<file path="config.mk">
export PLATFORM = asap7
export DESIGN_NAME = offchip_arbiter
export DESIGN_NICKNAME = d
export VERILOG_FILES = /design/src/rtl/offchip_arbiter.sv
export SDC_FILE = /design/constraint.sdc
export NUM_CORES = 1
export LEC_CHECK = 0
export BUFFER_PORTS_ARGS = -buffer_cell BUFx2_ASAP7_75t_R
export CAP_MARGIN = 20
export CELL_PAD_IN_SITES_DETAIL_PLACEMENT = 0
export CELL_PAD_IN_SITES_GLOBAL_PLACEMENT = 1
export CORE_MARGIN = 0.75
export CORE_UTILIZATION = 36
export CORNER = BC
export CTS_CLUSTER_DIAMETER = 40
export DETAILED_ROUTE_END_ITERATION = 7
export PLACE_DENSITY = 0.75
export SETUP_SLACK_MARGIN = 40.0
export SYNTH_ARGS = -nofsm -noshare
export SYNTH_HDL_FRONTEND = slang
export SYNTH_SLANG_ARGS = --single-unit
</file>
<file path="constraint.sdc">
# times in ps, capacitances in fF
create_clock -name clk -period 193 [get_ports clk]
set_input_delay 28.95 -clock clk [delete_from_list [all_inputs] [get_ports clk]]
set_output_delay 28.95 -clock clk [all_outputs]
set_load 10 [all_outputs]
</file>
<file path="src/rtl/offchip_arbiter.sv">
// Arbitrates NUM_CH cache refill requesters onto one off-chip line port,
// optionally writing back the winner's dirty victim line before the refill read.
module offchip_arbiter #(
  parameter int unsigned NUM_CH     = 32'd2,
  parameter int unsigned ADDR_W     = 32'd32,
  parameter int unsigned LINE_BYTES = 32'd16,
  parameter int unsigned ARB_MODE   = 32'd1,
  localparam int unsigned LINE_W    = LINE_BYTES * 32'd8
) (
  input  logic                       clk,
  input  logic                       rst,
  input  logic [NUM_CH-1:0]          ch_req,
  input  logic [NUM_CH-1:0]          ch_wb,
  input  logic [NUM_CH*ADDR_W-1:0]   ch_addr,
  input  logic [NUM_CH*ADDR_W-1:0]   ch_wb_addr,
  input  logic [NUM_CH*LINE_W-1:0]   ch_wb_data,
  output logic [NUM_CH-1:0]          ch_done,
  output logic [LINE_W-1:0]          ch_rdata,
  output logic                       busy,
  output logic [ADDR_W-1:0]          offchip_mem_addr,
  output logic                       offchip_mem_read_en,
  output logic                       offchip_mem_write_en,
  output logic [LINE_W-1:0]          offchip_mem_wdata,
  input  logic [LINE_W-1:0]          offchip_mem_data,
  input  logic                       offchip_mem_ready
);

  localparam int unsigned IDX_W = (NUM_CH > 32'd1) ? $clog2(NUM_CH) : 32'd1;

  typedef enum logic [2:0] {
    S_IDLE = 3'd0,
    S_WB   = 3'd1,
    S_RD   = 3'd2,
    S_DONE = 3'd3,
    S_GAP  = 3'd4
  } state_t;

  state_t              state_q, state_d;
  logic [IDX_W-1:0]    win_q, win_d;
  logic [IDX_W-1:0]    last_q, last_d;
  logic [ADDR_W-1:0]   raddr_q, raddr_d;
  logic [ADDR_W-1:0]   addr_q, addr_d;
  logic [LINE_W-1:0]   wdata_q, wdata_d;
  logic [LINE_W-1:0]   rdata_q, rdata_d;
  logic                read_en_q, read_en_d;
  logic                write_en_q, write_en_d;
  logic [NUM_CH-1:0]   ch_done_q, ch_done_d;
  logic                busy_q, busy_d;
  logic                armed_q, armed_d;

  logic [IDX_W-1:0]    grant_idx;
  logic [31:0]         arb_raw;
  logic [31:0]         arb_dist;
  logic [31:0]         arb_best;
  logic                arb_take;
  logic [ADDR_W-1:0]   sel_addr;
  logic [ADDR_W-1:0]   sel_wb_addr;
  logic [LINE_W-1:0]   sel_wb_data;
  logic                sel_wb;

  function automatic logic [ADDR_W-1:0] line_align(input logic [ADDR_W-1:0] a);
    return a & ~ADDR_W'(LINE_BYTES - 32'd1);
  endfunction

  function automatic logic [NUM_CH-1:0] ch_onehot(input logic [IDX_W-1:0] idx);
    logic [NUM_CH-1:0] v;
    v = '0;
    for (int unsigned i = 0; i < NUM_CH; i++) begin
      v[i] = (idx == IDX_W'(i));
    end
    return v;
  endfunction

  // Winner search: smallest distance past last_q (round-robin) or smallest index (fixed).
  always_comb begin
    grant_idx = '0;
    arb_best  = NUM_CH;
    arb_raw   = 32'd0;
    arb_dist  = 32'd0;
    arb_take  = 1'b0;
    for (int unsigned i = 0; i < NUM_CH; i++) begin
      if (ARB_MODE == 32'd0) begin
        arb_dist = i;
      end else begin
        arb_raw  = i + NUM_CH - 32'd1 - 32'(last_q);
        arb_dist = (arb_raw >= NUM_CH) ? (arb_raw - NUM_CH) : arb_raw;
      end
      arb_take  = ch_req[i] && (arb_dist < arb_best);
      arb_best  = arb_take ? arb_dist : arb_best;
      grant_idx = arb_take ? IDX_W'(i) : grant_idx;
    end
  end

  // Steer the winning channel's request fields towards the grant latches.
  always_comb begin
    sel_addr    = '0;
    sel_wb_addr = '0;
    sel_wb_data = '0;
    sel_wb      = 1'b0;
    for (int unsigned i = 0; i < NUM_CH; i++) begin
      sel_addr    = (grant_idx == IDX_W'(i)) ? ch_addr[i*ADDR_W +: ADDR_W]    : sel_addr;
      sel_wb_addr = (grant_idx == IDX_W'(i)) ? ch_wb_addr[i*ADDR_W +: ADDR_W] : sel_wb_addr;
      sel_wb_data = (grant_idx == IDX_W'(i)) ? ch_wb_data[i*LINE_W +: LINE_W] : sel_wb_data;
      sel_wb      = (grant_idx == IDX_W'(i)) ? ch_wb[i]                       : sel_wb;
    end
  end

  // Transaction sequencing; strobes are computed one state ahead so they leave a flop.
  always_comb begin
    state_d    = state_q;
    win_d      = win_q;
    last_d     = last_q;
    raddr_d    = raddr_q;
    addr_d     = addr_q;
    wdata_d    = wdata_q;
    rdata_d    = rdata_q;
    read_en_d  = read_en_q;
    write_en_d = write_en_q;
    ch_done_d  = '0;
    armed_d    = 1'b1;
    case (state_q)
      S_IDLE: begin
        read_en_d  = 1'b0;
        write_en_d = 1'b0;
        // armed_q keeps the first edge after reset release from granting.
        if (armed_q && (|ch_req)) begin
          win_d   = grant_idx;
          raddr_d = line_align(sel_addr);
          if (sel_wb) begin
            state_d    = S_WB;
            write_en_d = 1'b1;
            addr_d     = line_align(sel_wb_addr);
            wdata_d    = sel_wb_data;
          end else begin
            state_d   = S_RD;
            read_en_d = 1'b1;
            addr_d    = line_align(sel_addr);
          end
        end else begin
          state_d = S_IDLE;
        end
      end
      S_WB: begin
        read_en_d = 1'b0;
        if (write_en_q && offchip_mem_ready) begin
          write_en_d = 1'b0;
          addr_d     = raddr_q;
          state_d    = S_RD;
        end else begin
          write_en_d = 1'b1;
        end
      end
      S_RD: begin
        write_en_d = 1'b0;
        // Arriving from WB, read_en_q is still low: one dead cycle between strobes.
        if (read_en_q && offchip_mem_ready) begin
          rdata_d   = offchip_mem_data;
          read_en_d = 1'b0;
          state_d   = S_DONE;
        end else begin
          read_en_d = 1'b1;
        end
      end
      S_DONE: begin
        read_en_d  = 1'b0;
        write_en_d = 1'b0;
        ch_done_d  = ch_onehot(win_q);
        last_d     = win_q;
        state_d    = S_GAP;
      end
      S_GAP: begin
        read_en_d  = 1'b0;
        write_en_d = 1'b0;
        state_d    = S_IDLE;
      end
      default: begin
        read_en_d  = 1'b0;
        write_en_d = 1'b0;
        state_d    = S_IDLE;
      end
    endcase
    busy_d = (state_d != S_IDLE);
  end

  // State and output registers, cleared asynchronously.
  always_ff @(posedge clk or negedge rst) begin
    if (!rst) begin
      state_q    <= S_IDLE;
      win_q      <= '0;
      last_q     <= IDX_W'(NUM_CH - 32'd1);
      raddr_q    <= '0;
      addr_q     <= '0;
      wdata_q    <= '0;
      rdata_q    <= '0;
      read_en_q  <= 1'b0;
      write_en_q <= 1'b0;
      ch_done_q  <= '0;
      busy_q     <= 1'b0;
      armed_q    <= 1'b0;
    end else begin
      state_q    <= state_d;
      win_q      <= win_d;
      last_q     <= last_d;
      raddr_q    <= raddr_d;
      addr_q     <= addr_d;
      wdata_q    <= wdata_d;
      rdata_q    <= rdata_d;
      read_en_q  <= read_en_d;
      write_en_q <= write_en_d;
      ch_done_q  <= ch_done_d;
      busy_q     <= busy_d;
      armed_q    <= armed_d;
    end
  end

  assign ch_done              = ch_done_q;
  assign ch_rdata             = rdata_q;
  assign busy                 = busy_q;
  assign offchip_mem_addr     = addr_q;
  assign offchip_mem_read_en  = read_en_q;
  assign offchip_mem_write_en = write_en_q;
  assign offchip_mem_wdata    = wdata_q;

endmodule

</file>
==> flow_summary.yaml <==
status:
  outcome: "finished with violations"
  failed_checks: "negative setup slack"
clocking:
  cts_max_level: 1
  cts_made_buffers: 19
  cts_tree: "built"
  cts-root-buf: "BUFx8"
  clk_latency_ps: 70
  clk_pin_slew_ps: 14
  cts_max_path_buffers: 3
  cts.sinks: 323
final_layout:
  final_cell_mix: "1603 x BUFx2, 345 x INVx1, 341 x NAND2x1, 324 x TIEHIx1, 323 x DFFASRHQNx1"
  final_cells: 4146
  final_layout_size_suffix_gt1_frac: 0.5215
  antennaDiodeCount: 0
  final_common_cell: "BUFx2"
  design_area_um2: 422.4
  fin_nets: 4406
  final_util: 0.5973
  area_delta_synth_final_pct: 63.98
pwr:
  power.share.combinational: 0.591
  p_leak_nw: 236.4
  peakVddDrop_uv: 21380
  clockPowerShare: 0.106
  power_mw: 18.36
  switching_share: 0.4933
  cell_internal_pwr_mw: 9.304
  pwr_density_cell_nw_per_um2: 43470
  switching_power_mw: 9.060
  p_seq_frac: 0.303
worst_setup_path:
  startpoint_type: "flip-flop"
  cp_common_cell: "BUFx12f"
  crit_slowest_cell: "DFFASRHQNx1"
  critPathKind: "flip-flop to flip-flop"
  critPathCaptureType: "flip-flop"
  cp_cell_sequence: "OAI21x1, BUFx6f, BUFx12f, BUFx12f, NAND2x1, AND4x1, AOI21x1"
  cp.arrival_ps: 266
  critPathMaxStageDelay_ps: 50
  crit_required_ps: 256
  cp_max_fo: 20
timing:
  max-slew-margin-rel: 0.5125
  worstMarginPinSlew_ps: 156.0
  fin_crit_ps: 204.0
  layout_setup_ws_ps: -10.98
  max_freq_ghz: 4.902
  slew_viol_final: 0
  clock_skew_ps: 6.513
  setup_viol: 218
  rsz0062_at_grt: "true"
  fin_crit_sh: 1.057
  hold_violations: 0
grt:
  grt_overflow_total: 0
  m2_usage: 0.2858
  track_usage: 0.1300
  grt_util_m3: 0.2630
  use_m4: 0.04982
  busiest_layer: "M2"
  grt_pass1_wl_mm: 13.32
  grt_pass1_vias: 24620
  grt_max_degree: 43
floorplanning:
  die_area_um2: 798.1
  rows: 98
  num_io_pins: 812
  die_h_um: 28.25
  initial_core_util: 0.3642
  placeableCoreArea_um2: 707.3
  die_x_um: 28.25
yosys:
  yosysUniqueCellTypes: 26
  netlist_area_um2: 257.6
  ys_ff_latch: 323
  ys_warn_count: 1
  netlist.area_leader.share: 0.4753
  synth_top_area_cell: "DFFASRHQNx1"
  syn_inst: 1899
  synthFlopType: "DFFASRHQNx1"
  async_flop_share: 1.000
  syn_avg_cell_area_um2: 0.1357
  synth.area.top_cells: "DFFASRHQNx1 48%, NAND2x1 12%, AOI21x1 7.1%"
  synth-seq-area-share: 0.4753
place:
  io_buffers: 791
  gp_congestion: 0.5938
  dp_slack_ps: -17.70
  dp_cells: 3229
  dpl_cell_area_um2: 341.7
  dp_hpwl_mm: 6.670
detailed_routing:
  ant_nets: 0
  viasPerCell: 6.426
  wl_m4_mm: 1.332
  drc: 0
  drtPass1Iterations: 4
  num_vias: 26640
  wl_mm: 9.434
  wl_per_cell_um: 2.275
  wl_m3_mm: 4.539
  drt_iter0_drc: 404
  m2_length_mm: 3.027
job:
  maxCapViolCount: 0
worst_hold_path:
  hold_class: "primary input to flip-flop"
[path summary, 6_finish.rpt]
check | from | end | slack, ps | cells past startpoint
worst min register to register | offchip_mem_addr[9]$_DFFE_PN0P_ | offchip_mem_addr[9]$_DFFE_PN0P_ | 39 | 1
max in group asynchronous | rst | last_q$_DFFE_PN1P_ | 96 | 4
worst max-delay path | last_q$_DFFE_PN1P_ | offchip_mem_wdata[45]$_DFFE_PN0P_ | -11 | 7
worst max register to register | last_q$_DFFE_PN1P_ | offchip_mem_wdata[45]$_DFFE_PN0P_ | -11 | 7
worst min-delay path | ch_wb_data[237] | offchip_mem_wdata[109]$_DFFE_PN0P_ | 1 | 4
min in group asynchronous | rst | ch_rdata[0]$_DFFE_PN0P_ | 7 | 4
[cell usage after synthesis, types with 2 or more instances]
cell	instances
BUFx2	86
BUFx12f	11
AOI22x1	28
DFFASRHQNx1	323
NAND2x1	343
BUFx6f	6
OA211x2	85
NOR2x1	132
OR2x2	2
OAI21x1	4
INVx1	349
AND4x1	129
AOI21x1	157
BUFx3	29
BUFx4f	13
OA21x2	31
AND2x2	2
AO21x1	130
OR3x1	32
[cell families after synthesis]
logic type / share of synthesized area
buf+inv: 0.1142
compound gates: 0.1846
simple gates: 0.2256
flops: 0.4753
other cells: 0.0003396
[worst max-delay path, delay by kind of cell (launching register included)]
kind | cells | cell delay [ps]
buffers and inverters | 3 | 57
AO/OA/AOI/OAI | 2 | 22
flip-flops | 1 | 50
AND/OR/NAND/NOR | 2 | 41
[registers in the layout, summed over array words and instances (netlist names)]
name and flops:
busy 1, armed_q 1, ch_done 2, last_q 1, offchip_mem_wdata 128, ch_rdata 128
offchip_mem_read_en 1, win_q 1, offchip_mem_addr 28, offchip_mem_write_en 1, raddr_q 28, state_q 3
[layout make-up]
class                   count  area [µm²]
fillers                  3458       284.8
repair buffers           1786       144.8
flip-flops and latches    323       122.4
multi-input cells        1079       110.6
inverters                 350       15.38
tie cells                 328       14.35
well taps                 246       7.173
clock buffers              24       6.488
clock inverters            10       1.181
[per-stage QoR]
step           setup TNS [ps]  hold slack, ps
5_1_grt                 -2857          0.3493
4_1_cts                -401.1          -8.691
3_5_place_dp           -670.2           31.20
2_1_floorplan               0           3.158
3_3_place_gp           -13.96           32.21
6_report                -1228           1.494
[layer usage]
metal  share of wire  vias up
M2              0.32    14090
M7                 0        -
M6                 0        0
M3              0.48     2295
M4              0.14      552
M5             0.057        2
M1                 -     9702
[power groups by stage]
stage | Sequential (mW) | Clock [mW] | Combinational [mW]
after floorplan | 5.50 | 0 | 7.71
after global placement | 5.60 | 0 | 9.80
after detailed placement | 5.63 | 0 | 9.84
after CTS | 5.55 | 1.96 | 10.5
after global routing | 5.63 | 2.03 | 11.1
final | 5.57 | 1.94 | 10.9
[timing repair]
item | 4_1_cts | 5_1_grt
hold endpoints to repair | 353 | 172
setup buffers | 20 | 9
endpoints found under the setup margin | 607 | 607
hold buffers | 659 | 172
pin swaps | 20 | 15
cloned | 7 | 16
gates resized for setup | 115 | 45
(Power assumes the default switching activity.)
